--- src/rtl/pc_sequencer_if.sv ---
// pc_sequencer_if
//
// Bundles the fetch-stage control/datapath signals around pc_sequencer.
//
//   stall, branch_taken, jal, jalr : pipeline control from decode/execute
//   next_pc                        : pc_adder result for the current pc_src
//   imem_ready                     : instruction memory accepts the fetch at pc
//   pc                             : architectural PC (pc_adder input, imem address)
//   pc_src                         : pc_adder source select (00 +4, 01 +imm, 10 rs1+imm, 11 hold)
//   imem_req                       : fetch request at pc
//   flush                          : kill younger in-flight instructions
//   misaligned                     : sticky misaligned-target trap flag
//   state                          : debug view of the sequencer state
//
// master : the sequencer side (drives pc/pc_src/imem_req/flush/misaligned/state)
// slave  : the surrounding pipeline/adder/memory side
interface pc_sequencer_if;
    logic        stall;
    logic        branch_taken;
    logic        jal;
    logic        jalr;
    logic [31:0] next_pc;
    logic        imem_ready;
    logic [31:0] pc;
    logic [1:0]  pc_src;
    logic        imem_req;
    logic        flush;
    logic        misaligned;
    logic [1:0]  state;

    modport master (
        input  stall, branch_taken, jal, jalr, next_pc, imem_ready,
        output pc, pc_src, imem_req, flush, misaligned, state
    );

    modport slave (
        output stall, branch_taken, jal, jalr, next_pc, imem_ready,
        input  pc, pc_src, imem_req, flush, misaligned, state
    );
endinterface

--- src/rtl/pc_sequencer.sv ---
// pc_sequencer
//
// Fetch-stage controller. Owns the architectural PC, picks the pc_adder
// source each cycle and loads the adder result when fetch may advance.
// Handles instruction-memory backpressure, post-redirect flush bubbles and
// traps (halts) on a misaligned PC target.
//
// Ports:
//   clk  : clock, all state updates on the rising edge
//   rst  : synchronous active-high reset
//   bus  : pc_sequencer_if.master (control inputs, adder result, imem
//          handshake, PC/pc_src/imem_req/flush/misaligned/state outputs)
//
// Parameters:
//   RESET_PC     : PC value loaded on reset
//   FLUSH_CYCLES : bubble cycles after a redirect (1..15)
module pc_sequencer #(
    parameter logic [31:0] RESET_PC     = 32'h0000_0000,
    parameter int unsigned FLUSH_CYCLES = 2
) (
    input  logic          clk,
    input  logic          rst,
    pc_sequencer_if.master bus
);

    typedef enum logic [1:0] {
        IDLE  = 2'b00,
        FETCH = 2'b01,
        FLUSH = 2'b10,
        HALT  = 2'b11
    } state_t;

    localparam logic [1:0] SRC_SEQ  = 2'b00;
    localparam logic [1:0] SRC_IMM  = 2'b01;
    localparam logic [1:0] SRC_REG  = 2'b10;
    localparam logic [1:0] SRC_HOLD = 2'b11;

    // The counter holds the number of flush cycles still to follow the
    // current one, so it is reloaded with one less than the bubble count.
    localparam logic [3:0] CNT_RELOAD = 4'(FLUSH_CYCLES - 1);

    state_t      state_q, state_d;
    logic [31:0] pc_q, pc_d;
    logic [3:0]  cnt_q, cnt_d;
    logic        mis_q, mis_d;

    logic [1:0]  src_sel;
    logic        fetch_req;
    logic        flush_active;
    logic        redirect;
    logic        pc_load;

    assign redirect = bus.jalr | bus.jal | bus.branch_taken;

    // State register
    always_ff @(posedge clk) begin
        if (rst) begin
            state_q <= IDLE;
            pc_q    <= RESET_PC;
            cnt_q   <= 4'd0;
            mis_q   <= 1'b0;
        end else begin
            state_q <= state_d;
            pc_q    <= pc_d;
            cnt_q   <= cnt_d;
            mis_q   <= mis_d;
        end
    end

    // Next-state logic. Any non-hold source in FETCH/FLUSH is a would-be PC
    // load; a misaligned adder result turns that load into a trap instead.
    always_comb begin
        state_d = state_q;
        pc_d    = pc_q;
        cnt_d   = cnt_q;
        mis_d   = mis_q;
        pc_load = ((state_q == FETCH) || (state_q == FLUSH)) && (src_sel != SRC_HOLD);

        case (state_q)
            IDLE: begin
                state_d = FETCH;
            end
            FETCH, FLUSH: begin
                if (pc_load) begin
                    if (bus.next_pc[1:0] != 2'b00) begin
                        mis_d   = 1'b1;
                        state_d = HALT;
                    end else begin
                        pc_d = bus.next_pc;
                        if (redirect) begin
                            cnt_d   = CNT_RELOAD;
                            state_d = FLUSH;
                        end
                    end
                end else if (state_q == FLUSH) begin
                    if (cnt_q == 4'd0) begin
                        state_d = FETCH;
                    end else begin
                        cnt_d = cnt_q - 4'd1;
                    end
                end
            end
            default: begin
                state_d = state_q;
            end
        endcase
    end

    // Output logic. Redirects win over stall/backpressure; in FLUSH only a
    // redirect can select a non-hold source.
    always_comb begin
        src_sel      = SRC_HOLD;
        fetch_req    = 1'b0;
        flush_active = 1'b0;

        case (state_q)
            FETCH: begin
                fetch_req = 1'b1;
                if (bus.jalr) begin
                    src_sel = SRC_REG;
                end else if (bus.jal || bus.branch_taken) begin
                    src_sel = SRC_IMM;
                end else if (bus.stall || !bus.imem_ready) begin
                    src_sel = SRC_HOLD;
                end else begin
                    src_sel = SRC_SEQ;
                end
            end
            FLUSH: begin
                flush_active = 1'b1;
                if (bus.jalr) begin
                    src_sel = SRC_REG;
                end else if (bus.jal || bus.branch_taken) begin
                    src_sel = SRC_IMM;
                end
            end
            HALT: begin
                flush_active = 1'b1;
            end
            default: begin
                src_sel = SRC_HOLD;
            end
        endcase
    end

    assign bus.pc         = pc_q;
    assign bus.pc_src     = src_sel;
    assign bus.imem_req   = fetch_req;
    assign bus.flush      = flush_active;
    assign bus.misaligned = mis_q;
    assign bus.state      = state_q;

endmodule
--- src/flat_wrapper.sv ---
// flat-port wrapper written by rule: the top's interface ports become plain ports
module pc_sequencer_flat 
#(
    parameter logic [31:0] RESET_PC     = 32'h0000_0000,
    parameter int unsigned FLUSH_CYCLES = 2
)
  (clk, rst, bus_stall, bus_branch_taken, bus_jal, bus_jalr, bus_next_pc, bus_imem_ready, bus_pc, bus_pc_src, bus_imem_req, bus_flush, bus_misaligned, bus_state);
  pc_sequencer_if bus_i ();
  input  logic clk;
  input  logic rst;
  input wire logic [$bits(bus_i.stall)-1:0] bus_stall;
  input wire logic [$bits(bus_i.branch_taken)-1:0] bus_branch_taken;
  input wire logic [$bits(bus_i.jal)-1:0] bus_jal;
  input wire logic [$bits(bus_i.jalr)-1:0] bus_jalr;
  input wire logic [$bits(bus_i.next_pc)-1:0] bus_next_pc;
  input wire logic [$bits(bus_i.imem_ready)-1:0] bus_imem_ready;
  output wire logic [$bits(bus_i.pc)-1:0] bus_pc;
  output wire logic [$bits(bus_i.pc_src)-1:0] bus_pc_src;
  output wire logic [$bits(bus_i.imem_req)-1:0] bus_imem_req;
  output wire logic [$bits(bus_i.flush)-1:0] bus_flush;
  output wire logic [$bits(bus_i.misaligned)-1:0] bus_misaligned;
  output wire logic [$bits(bus_i.state)-1:0] bus_state;
  assign bus_i.stall = bus_stall;
  assign bus_i.branch_taken = bus_branch_taken;
  assign bus_i.jal = bus_jal;
  assign bus_i.jalr = bus_jalr;
  assign bus_i.next_pc = bus_next_pc;
  assign bus_i.imem_ready = bus_imem_ready;
  assign bus_pc = bus_i.pc;
  assign bus_pc_src = bus_i.pc_src;
  assign bus_imem_req = bus_i.imem_req;
  assign bus_flush = bus_i.flush;
  assign bus_misaligned = bus_i.misaligned;
  assign bus_state = bus_i.state;
  pc_sequencer #(.RESET_PC(RESET_PC), .FLUSH_CYCLES(FLUSH_CYCLES)) u_core (.clk(clk), .rst(rst), .bus(bus_i));
endmodule
--- config.mk ---
export PLATFORM = asap7
export DESIGN_NAME = pc_sequencer_flat
export DESIGN_NICKNAME = d
export VERILOG_FILES = /design/src/rtl/pc_sequencer_if.sv /design/src/rtl/pc_sequencer.sv /design/src/flat_wrapper.sv
export SDC_FILE = /design/constraint.sdc
export NUM_CORES = 1
export LEC_CHECK = 0
export ABC_AREA = 0
export BUFFER_PORTS_ARGS = -buffer_cell BUFx2_ASAP7_75t_R
export CAP_MARGIN = 20
export CORE_ASPECT_RATIO = 0.8
export CORE_MARGIN = 1
export CORE_UTILIZATION = 48
export CORNER = WC
export CTS_BUF_LIST = BUFx2_ASAP7_75t_R
export DETAILED_ROUTE_END_ITERATION = 8
export GPL_TIMING_DRIVEN = 0
export HOLD_SLACK_MARGIN = 6.0
export PLACE_DENSITY_LB_ADDON = 0.3
export SLEW_MARGIN = 20
export SYNTH_ARGS = -nofsm -noshare
export SYNTH_HDL_FRONTEND = slang
export SYNTH_SLANG_ARGS = --single-unit
--- constraint.sdc ---
# times in ps, capacitances in fF
create_clock -name clk -period 378 [get_ports clk]
set_input_delay 37.8 -clock clk [delete_from_list [all_inputs] [get_ports clk]]
set_output_delay 37.8 -clock clk [all_outputs]
set_load 0.5 [all_outputs]
Word-level counts from Yosys, hierarchy flattened
Index checks and enable logic that the tools add are counted.
{ "word_totals": {"regBits": 39, "input_bits": 39, "out_inout_bits": 39, "word_cells": 53} }
{ "classes": {"addsub": 1, "n_eq_ne": 10, "mux": 19, "bitwise_logic": 3, "n_reduce_logical": 16} }
{ "ops": {"columns": ["op", "n"], "rows": [
  ["$mux 2", 10],
  ["$mux 4", 5],
  ["$pmux 2 s2", 2],
  ["$ne 3x1->1 const B", 2],
  ["$reduce_and 3->1", 2],
  ["$reduce_bool 2->1", 3],
  ["$reduce_and 5->1", 1],
  ["$eq 2x2->1 const B", 2],
  ["$logic_not 4->1", 1],
  ["$ne 2x1->1 const B", 2],
  ["$ne 2x2->1 const B", 2],
  ["$ne 4x3->1 const B", 1],
  ["$reduce_and 4->1", 1],
  ["$reduce_or 2->1", 2],
  ["$sub 4x1->4 const B", 1],
  ["$logic_or 1x1->1", 3],
  ["$eq 2x1->1 const B", 1],
  ["$logic_not 2->1", 1],
  ["$mux 1", 2],
  ["$or 1x1->1", 2],
  ["$logic_and 1x1->1", 1],
  ["$logic_not 1->1", 1],
  ["$not 1->1", 1]
]} }

Logic depth before layout (Yosys ltp)
Gate-level depths: netlist of the first run.
{ "depth": {"ltp_word": 10, "ltp_mapped": 7, "mapped_depth_nobuf": 5} }

Worst setup path after synthesis of the first run
Ideal clock, no wire load.
{ "synth_path": {"kind": "register to register", "start": "reg u_core.state_q[1] (netlist: u_core.bus.state[1])", "end": "reg u_core.pc_q[27] (netlist: u_core.bus.pc[27])", "setup_time_ps": 26.9, "t_arrival_ps": 374.1, "t_required_ps": 351.1, "setup_slack_ps": -22.9, "stages_incl_launch_ff": 8, "n_path_buf": 2, "synth_period_minus_slack_ps": 400.9, "cell_sequence": "DFFHQNx1 -> OR4x2 -> AND2x4 -> NAND3x2 -> BUFx6f -> OR2x2 -> OA211x2 -> BUFx6f"} }
{ "synth_via": {"elab_chain_cells": 5, "elab_cells_between_ends": 8, "cone_classes": "eq/ne (3); mux (1); reduce/logical (4)"} }
{ "synth_rtl": {"columns": ["element", "line", "text"], "rows": [
  ["from (decl)", "pc_sequencer.sv:42", "state_t state_q, state_d;"],
  ["from (signal assigned)", "pc_sequencer.sv:63", "state_q <= state_d;"],
  ["$eq 2x2->1 / $eq 2x1->1 (equally long branches)", "pc_sequencer.sv:77, pc_sequencer.sv:79, pc_sequencer.sv:116", null],
  ["$pmux 2 s2", "pc_sequencer.sv:116", "case (state_q)"],
  ["$ne 2x2->1", "pc_sequencer.sv:77", "pc_load = ((state_q == FETCH) || (state_q == FLUSH)) && (src_sel != SRC_HOLD);"],
  ["$logic_and 1x1->1", "pc_sequencer.sv:77", null],
  ["$reduce_and 3->1 (no line) *", null, null],
  ["to (signal assigned)", "pc_sequencer.sv:64", "pc_q <= pc_d;"],
  ["to (decl)", "pc_sequencer.sv:43", "logic [31:0] pc_q, pc_d;"]
]} }
Mark *: on every way between the ends. The rest lies on a longest branch, timed or not.
A chain may end at the register's enable or synchronous reset.

Worst setup path after layout of the first run
{ "layout_path": {"start": "reg u_core.state_q[1] (netlist: u_core.bus.state[1])", "end": "reg u_core.pc_q[2] (netlist: u_core.bus.pc[2])"} }
The elaborated chain is that of the path after synthesis.

==> summary.txt, run 1 <==
Final layout
  • # nets final: between 300 and 400
  • Layout cell share with drive strength beyond 1: 64.9%
  • Area Overhead vs Synth: 21.0%
  • Final core occ: 59.3%
  • Diodes inserted: 0

Yosys
  • Share of the synthesized area in the top cell type: 37.3%
  • Post-synthesis average cell area: 0.132 sq um
  • Post-Syn Area: around 30 sq um
  • Synth Register Bits: 39
  • Asr flop ratio synth: 0%
  • Post-synth top area cell: DFFHQNx1
  • Most area-consuming cells after synthesis: DFFHQNx1 (37%), BUFx6f (15%), OA211x2 (12%)
  • Synthesized Nets: 270
  • Yosys cell types: 31
  • Mapped Cells: roughly 230
  • Synth Warn #: 1
  • Synth cell count leaders: DFFHQNx1 (39), INVx1 (39), BUFx6f (31), OA211x2 (31), OR2x2 (30)
  • Register area share after synthesis: 37.3%
  • Main synth FF type: DFFHQNx1

Critical path
  • R2r startpoint: u_core.bus.state[1]
  • CP peak stage delay: 111 ps
  • Critical path fanouts, max: 5
  • CP top delay family: simple AND/OR/NAND/NOR gates
  • CP Launch Point: u_core.bus.state[1]
  • WP data required: 434 ps
  • Cell with the largest stage delay on the worst path: DFFHQNx1
  • Crit path buffers/inverters: 2
  • Setup crit start kind: flop
  • Critical-path cell list: OR4x2, AND2x4, NAND3x2, BUFx6f, BUFx6f, OR2x2, OA211x2
  • Worst setup EP type: flop
  • Crit path top cell by count: BUFx6f
  • Setup CP Type: reg2reg
  • Crit path DAT: ~460 ps

Clock network
  • H-Tree Depth: 2
  • CTS root buf: BUFx2
  • Longest Clk Path Bufs: 2
  • Clk sinks: 39
  • CTS buffer count: 5
  • CTS tree: built
  • Worst-path clk slew: 56 ps
  • Worst-Skew Late Latency: 79 ps

Place
  • Gpl congestion: 0.519
  • I/O Buffers: 77
  • DP Wirelength: 414 um

Worst hold path
  • Worst hold path type: in2reg
  • Hold path start: rst

Route
  • WL M4: about 53 um
  • Post-route DRC: 0
  • Final wirelength: 579 um
  • Routed vias: 2141
  • Detail Route Antenna Nets: 0
  • Starting DRT DRC Count: 54
  • Pre-antenna DRT Iters: 3
  • Vias per inst: ~6
  • Routed length on M2: 240 um
  • Routed len/inst: 1.62 um
  • M3 wire len: 243 um

STA
  • Worst hold margin: 21.1 ps
  • Worst Skew: 8.48 ps
  • Max Clk Rate: 2450 MHz
  • Worst Setup Slack, final: -30.2 ps
  • Least-Margin Pin Slew: 93.8 ps
  • Final hold violations: 0
  • Fin. max-slew vios: 0
  • Worst relative slew slack: 70.7%
  • RSZ-0062 raised after global routing: true
  • Final setup vio count: 36
  • Final Cycle Share: 108%
  • Fin crit period: between 400 and 500 ps

Run
  • Max-Cap Viols: 0

Outcome
  • Outcome: complete, but fails checks
  • Violated checks: negative setup slack

Floorplan
  • Chip width: 10.9 um
  • Num ports: 78
  • Die area: 99.6 sq um
  • Die height: 9.13 um
  • Site row count: 26
  • Core box area: approximately 62 sq um
  • Starting density of the core: 49.0%

GRT
  • Number of global-route vias before repair: between 2000 and 2500
  • First-pass GRT wire length: 969 um
  • GRT Overall Usage: between 7 and 8%
  • Pin count of the biggest net entering global routing: 12
  • Total grt overflow: 0

Pwr
  • Leak: 525 nW
  • Max VDD drop: between 1500 and 2000 uV
  • PwrDens: about 6400 mW/mm^2
  • Power after layout: 237 uW
per-layer routing:
layer	vias up	track usage, %	part of all wire, %
M4	52	3.22	9.2
M1	864	-	-
M6	0	0	0
M7	-	0	0
M2	1076	16.4	41
M5	0	3.83	7.1
M3	149	13.1	42
kinds of logic after synthesis:
group	synth area share (%)
buf+inv	22.7
flops	37.3
compound gates	18.1
simple gates	20.3
xor+xnor	1.63
sequential cells by signal (all words and copies together) (netlist names):
signal and flops:
u_core.bus.pc 32, u_core.cnt_q 4, u_core.bus.state 2, u_core.bus.misaligned 1
worst paths after layout:
path,end,slack (ps),cells past startpoint
hold / removal,u_core.cnt_q[2],21,4
setup reg to reg,u_core.bus.pc[2],-30,7
hold reg to reg,u_core.cnt_q[3],81,1
setup / recovery,u_core.bus.pc[2],-30,7
per-stage QoR:
step	std cells	setup WS, ps	setup TNS (ps)	area, sq um
floorplan	231	-21.0	-592	30.5
global placement	360	-46.2	-1304	37.6
detailed placement	360	-45.9	-1296	37.6
CTS	357	-28.1	-660	36.9
global route	357	-43.8	-1045	36.9
finish	357	-30.2	-793	36.9
power breakdown:
part	switching, mW	internal (mW)
registers	0.00339	0.110
logic	0.0313	0.0472
clock network	0.0300	0.0151
total	0.0647	0.172
cell usage in the layout (no fill, tap or decap), types with 4 or more instances in the layout:
cell | netlist | layout
AND3x1 | 6 | 6
AND4x1 | 4 | 4
AO21x1 | 7 | 7
BUFx2 | 6 | 94
BUFx6f | 31 | 17
DFFHQNx1 | 39 | 39
INVx1 | 39 | 37
NOR2x1 | 6 | 5
OA211x2 | 31 | 31
OR2x2 | 30 | 30
area by class of cell:
cell class	count	area [sq um]
fillers	359	25.3
clock inverters	1	0.0583
well taps	52	1.52
clock buffers	7	0.510
inverters	39	1.74
plain buffers	10	1.11
flip-flops and latches	39	11.4
repair buffers	96	7.89
multi-input cells	113	12.7
what timing repair did:
action                     in CTS  in global routing
hold buffers                    2                  0
gates cloned                    3                  0
hold endpoints to repair        4                  0
setup endpoints to repair      34                 39
resized for setup              35                  1
setup buffers                  14                  0
pin swaps                      21                 11
worst min-delay path, cell delays in order:
cell	delay [ps]
BUFx2	19
BUFx2	30
NOR2x1	14
AO21x1	29
Power figures use the tool's default switching activity.
==> run 2: changes to the inputs <==
--- a/config.mk
+++ b/config.mk
@@ -12,11 +12,11 @@
 export CORE_MARGIN = 1
 export CORE_UTILIZATION = 48
 export CORNER = WC
-export CTS_BUF_LIST = BUFx2_ASAP7_75t_R
+export CTS_BUF_LIST = BUFx4_ASAP7_75t_R
 export DETAILED_ROUTE_END_ITERATION = 8
 export GPL_TIMING_DRIVEN = 0
-export HOLD_SLACK_MARGIN = 6.0
-export PLACE_DENSITY_LB_ADDON = 0.3
+export HOLD_SLACK_MARGIN = 8.0
+export PLACE_DENSITY_LB_ADDON = 0.1
 export SLEW_MARGIN = 20
 export SYNTH_ARGS = -nofsm -noshare
 export SYNTH_HDL_FRONTEND = slang
==> run 2 against run 1 <==
  * Clock-buffer cell count is 2 lower
  * Die area stayed put
  * Cell area is 6.6% higher
  * Clock power is 22% higher
  * The flow still finishes with violations (negative setup slack)
  * Total power is 7.9% higher
  * Worst hold slack better by 3.7 ps
  * Routed wire length is 7.1% lower
  * Via count is 1.6% higher
  * Sequential share of layout area is 1.9 points lower
  * Global-route usage is 0.56 points lower
==> summary.txt, run 2 (synthesis gave the netlist of run 1 again) <==
Outcome
  • Outcome: complete, but fails checks
  • Violated checks: negative setup slack

Worst hold path
  • Hold path depth: 4
  • Worst hold path type: in2reg
  • Hold path start: rst

STA
  • Worst Setup Slack, final: -42.4 ps
  • Worst Skew: 5.19 ps
  • Max Clk Rate: 2380 MHz
  • Final Cycle Share: 111%
  • RSZ-0062 raised after global routing: true
  • Worst hold margin: about 25 ps
  • Fin. max-slew vios: 0
  • Final setup vio count: 30
  • Least-Margin Pin Slew: 94.7 ps
  • Worst relative slew slack: 70.4%
  • Final hold violations: 0
  • Fin crit period: 420 ps

Route
  • Final wirelength: between 500 and 600 um
  • Routed vias: 2175
  • Highest metal used: M5
  • Detail Route Antenna Nets: 0
  • WL M4: 38 um
  • M3 wire len: 216 um
  • Routed length on M2: between 200 and 250 um
  • Starting DRT DRC Count: 37
  • Vias per inst: 5.77
  • Pre-antenna DRT Iters: 2
  • Routed len/inst: 1.43 um
  • Post-route DRC: 0

Critical path
  • CP peak stage delay: 114 ps
  • Setup CP Type: reg2reg
  • Critical-path cell list: OR4x2, AND2x4, NAND3x2, BUFx6f, OR2x2, OA211x2, BUFx6f
  • Setup crit start kind: flop
  • Crit path DAT: between 400 and 500 ps
  • Crit path top cell by count: BUFx6f
  • WP data required: 442 ps
  • Reg2Reg Depth: 7
  • Cell with the largest stage delay on the worst path: DFFHQNx1
  • Critical path fanouts, max: 10
  • CP Launch Point: u_core.bus.state[1]
  • R2r startpoint: u_core.bus.state[1]
  • Worst setup EP type: flop

Floorplan
  • Core box area: between 60 and 70 sq um
  • Die height: 9.13 um
  • Site row count: 26
  • Die area: 99.6 sq um
  • Starting density of the core: around 50%
  • Chip width: 10.9 um
  • Num ports: 78

Clock network
  • Clk sinks: 39
  • CTS root buf: BUFx4
  • H-Tree Depth: 2
  • Worst-path clk slew: 38 ps
  • CTS tree: built
  • Longest Clk Path Bufs: 2
  • CTS buffer count: 5
  • Worst-Skew Late Latency: 82 ps

GRT
  • Pin count of the biggest net entering global routing: 14
  • Number of global-route vias before repair: 2048
  • GRT Overall Usage: roughly 6.9%
  • Total grt overflow: 0
  • First-pass GRT wire length: 896 um

Place
  • Placed insts: 360
  • DP Wirelength: ~410 um
  • Gpl congestion: 0.523
  • Place WS: -43.2 ps
  • I/O Buffers: 77

Final layout
  • Diodes inserted: 0
  • Layout cell share with drive strength beyond 1: about two thirds
  • # nets final: 363
  • Commonest cells after routing, fill and taps aside: BUFx2 (88), DFFHQNx1 (39), INVx1 (38), BUFx6f (31), OA211x2 (31)
  • Fillers: 369
  • Non-filler instance count after layout: 377
  • Max reg flops: 32
  • Commonest non-fill, non-tap cell in the layout: BUFx2
  • Area Overhead vs Synth: 29.0%
  • Final core occ: roughly 63%

Pwr
  • Leak: 633 nW
  • Power after layout: between 200 and 300 uW
  • PwrDens: 6510 mW/mm^2
  • Max VDD drop: 1790 uV

Run
  • Max-Cap Viols: 0
[run 2: path summary, 6_finish.rpt]
path	slack, ps	end
worst max-delay path	-42	u_core.bus.pc[3]
worst min-delay path	25	u_core.cnt_q[1]
worst max register to register	-42	u_core.bus.pc[3]
worst min register to register	76	u_core.cnt_q[3]
[run 2: per-stage QoR]
step | TNS (ps) | area (sq um)
finish | -1181 | 39.3
global route | -1459 | 39.3
global placement | -1345 | 37.6
detailed placement | -1228 | 37.6
floorplan | -592 | 30.5
CTS | -1070 | 38.9
[run 2: final cells by class]
cell class	instances	area, sq um	area share, %
Inverter	39	1.72	4.38
Clock buffer	5	0.510	1.30
Multi-Input combinational cell	113	12.4	31.4
Buffer	38	5.10	13.0
Timing Repair Buffer	88	6.50	16.5
Clock inverter	3	0.233	0.593
Tap cell	52	1.52	3.86
Sequential cell	39	11.4	28.9
[run 2: report_power, final]
group          internal, mW  switching, mW
clock network        0.0215         0.0334
logic                0.0552         0.0315
registers             0.110        0.00379
[run 2: timing repair]
item                       in CTS  in global routing
hold endpoints to repair        4                  0
gates resized for setup         5                  3
pin swaps                       3                  2
setup buffers                   5                  4
hold buffers                    2                  0
setup endpoints to repair      32                 33
[run 2: layer usage]
layer / up-vias / global-route usage [%]
M7: - / 0
M6: 0 / 0
M5: 0 / 3.95
M4: 50 / 2.74
M3: 115 / 11.3
M2: 1106 / 16.0
M1: 904 / -
[run 2: critical path: cells and delay by family, from the launching register on]
| kind | cells | cell delay (ps) |
|---|---|---|
| AOI/OAI and AO/OA | 1 | 40 |
| buffers and inverters | 2 | 66 |
| and+or+nand+nor | 4 | 181 |
| DFF | 1 | 114 |
==> run 3: changes to the inputs <==
--- a/config.mk
+++ b/config.mk
@@ -16,7 +16,7 @@
 export DETAILED_ROUTE_END_ITERATION = 8
 export GPL_TIMING_DRIVEN = 0
 export HOLD_SLACK_MARGIN = 8.0
-export PLACE_DENSITY_LB_ADDON = 0.1
+export PLACE_DENSITY = 0.77
 export SLEW_MARGIN = 20
 export SYNTH_ARGS = -nofsm -noshare
 export SYNTH_HDL_FRONTEND = slang
==> run 3 against run 2 <==
  * The flow still finishes with violations (negative setup slack)
  * Register-to-register slack better by 24 ps
  * Critical path depth stayed put
  * Total power decreased by 4.1%
  * Global-route usage rose by 0.53 points
  * Setup slack gained 24 ps
  * Sequential power barely moved
  * Die area stayed put
  * Sequential share of layout area up 2.2 points
  * Maximum frequency grew 6.1%
  * Clock skew rose by 0.30 ps
  * Utilization fell by 4.5 points
  * Critical endpoint is now u_core.bus.pc[31]
  * Largest power group unchanged
==> summary.txt, run 3 (synthesis gave the netlist of run 1 again) <==
Critical path
  • Critical-path cell list: OR4x2, AND2x4, NAND3x2, BUFx6f, BUFx6f, OR2x2, OA211x2
  • CP peak stage delay: 107 ps
  • Crit path buffers/inverters: 2
  • Crit path DAT: 457 ps
  • Crit path top cell by count: BUFx6f
  • CP top delay family: simple AND/OR/NAND/NOR gates
  • Setup CP Type: reg2reg
  • Worst setup EP type: flop
  • Setup crit start kind: flop
  • Cell with the largest stage delay on the worst path: DFFHQNx1
  • Critical path fanouts, max: 6
  • WP data required: 439 ps

Clock network
  • Clk sinks: 39
  • CTS root buf: BUFx4
  • CTS tree: built
  • Longest Clk Path Bufs: 2
  • Worst-path clk slew: 37 ps
  • CTS buffer count: 5
  • H-Tree Depth: 2
  • Worst-Skew Late Latency: 81 ps

Place
  • I/O Buffers: 77
  • DP Area: ~38 sq um
  • Gpl congestion: between 0.5 and 0.6
  • DP Wirelength: 418 um
  • Place WS: -43.5 ps

Floorplan
  • Site row count: 26
  • Starting density of the core: 49.0%
  • Core box area: 62.2 sq um
  • Die height: 9.13 um
  • Chip width: 10.9 um
  • Die area: about 100 sq um
  • Num ports: 78

GRT
  • Number of global-route vias before repair: 2059
  • Pin count of the biggest net entering global routing: 13
  • Total grt overflow: 0
  • First-pass GRT wire length: roughly 950 um
  • GRT Overall Usage: between 7 and 8%

Run
  • Max-Cap Viols: 0

STA
  • Worst Setup Slack, final: -18.2 ps
  • Setup_tns: -399 ps
  • Final hold violations: 0
  • Final setup vio count: 32
  • Least-Margin Pin Slew: 89.4 ps
  • Max Clk Rate: 2520 MHz
  • Fin crit period: roughly 400 ps
  • Worst relative slew slack: between 70% and 80%
  • Fin. max-slew vios: 0
  • Worst Skew: approximately 5.5 ps
  • RSZ-0062 raised after global routing: true
  • Final Cycle Share: 105%

Final layout
  • Design Area, Final: 36.5 sq um
  • Commonest non-fill, non-tap cell in the layout: BUFx2
  • Max reg flops: 32
  • Area Overhead vs Synth: 19.8%
  • Layout cell share with drive strength beyond 1: between 60 and 70%
  • Fillers: 348
  • Diodes inserted: 0
  • # nets final: around 340
  • Commonest cells after routing, fill and taps aside: BUFx2 (85), DFFHQNx1 (39), INVx1 (37), OA211x2 (31), OR2x2 (30)
  • Final core occ: 58.7%
  • Area of the multi-input gates: 12.4 sq um
  • Storage element area: about 11 sq um

Route
  • Post-route DRC: 0
  • Detail Route Antenna Nets: 0
  • Vias per inst: 5.80
  • Final wirelength: 578 um
  • Routed len/inst: 1.63 um
  • Routed vias: slightly above 2000
  • Pre-antenna DRT Iters: 4
  • Starting DRT DRC Count: 11

Pwr
  • PwrDens: about 6700 mW/mm^2
  • Max VDD drop: ~1800 uV
  • Leak: 517 nW

Outcome
  • Outcome: complete, but fails checks
  • Violated checks: negative setup slack

Worst hold path
  • Worst hold path type: in2reg
## run 3: cell count changes in the layout (fill, tap and decap cells not counted), sizes merged
cell  change
BUF      -21
INV       -1
## run 3: cell type report
| cell class | count | area share (%) |
|---|---|---|
| Tap cell | 52 | 4.15 |
| Multi-Input combinational cell | 113 | 34.0 |
| Inverter | 39 | 4.79 |
| Clock inverter | 2 | 0.399 |
| Timing Repair Buffer | 94 | 20.7 |
| Buffer | 10 | 3.12 |
| Sequential cell | 39 | 31.2 |
| Clock buffer | 6 | 1.68 |
## run 3: metal layers
| layer | GRT usage, % | routed length [um] |
|---|---|---|
| M3 | 13.3 | 247 |
| M6 | 0 | 0 |
| M7 | 0 | 0 |
| M4 | 3.82 | 55 |
| M5 | 2.66 | 30 |
| M2 | 16.5 | 244 |
## run 3: path summary, 6_finish.rpt
kind / from / to / slack, ps / depth (start not counted)
worst max-delay path: u_core.bus.state[1] / u_core.bus.pc[31] / -18 / 7
worst min-delay path: rst / u_core.cnt_q[2] / 23 / 4
worst max register to register: u_core.bus.state[1] / u_core.bus.pc[31] / -18 / 7
worst min register to register: u_core.cnt_q[3] / u_core.cnt_q[3] / 77 / 1
## run 3: worst register-to-register path, delay by kind of cell (launching register included)
kind                   cells  stage delay (ps)
buffers and inverters      2               66
flip-flops                 1              107
AO/OA/AOI/OAI              1               37
AND/OR/NAND/NOR            4              167
## run 3: power by group
part	switching, mW	total [mW]	internal, mW
Sequential	0.00351	0.114	0.110
Clock	0.0320	0.0560	0.0240
Combinational	0.0300	0.0760	0.0455
## run 3: through the flow
step	cells	power, mW	hold WS, ps
2_1_floorplan	231	0.176	30.8
3_3_place_gp	360	0.197	70.4
3_5_place_dp	360	0.198	70.6
4_1_cts	355	0.246	22.5
5_1_grt	355	0.254	22.8
6_report	355	0.246	23.3
## run 3: timing repair
action	4_1_cts	5_1_grt
endpoints found under the hold margin	4	0
endpoints found under the setup margin	32	36
hold buffers	2	0
setup buffers	11	0
pin swaps	18	18
cloned	4	0
gates resized for setup	24	7
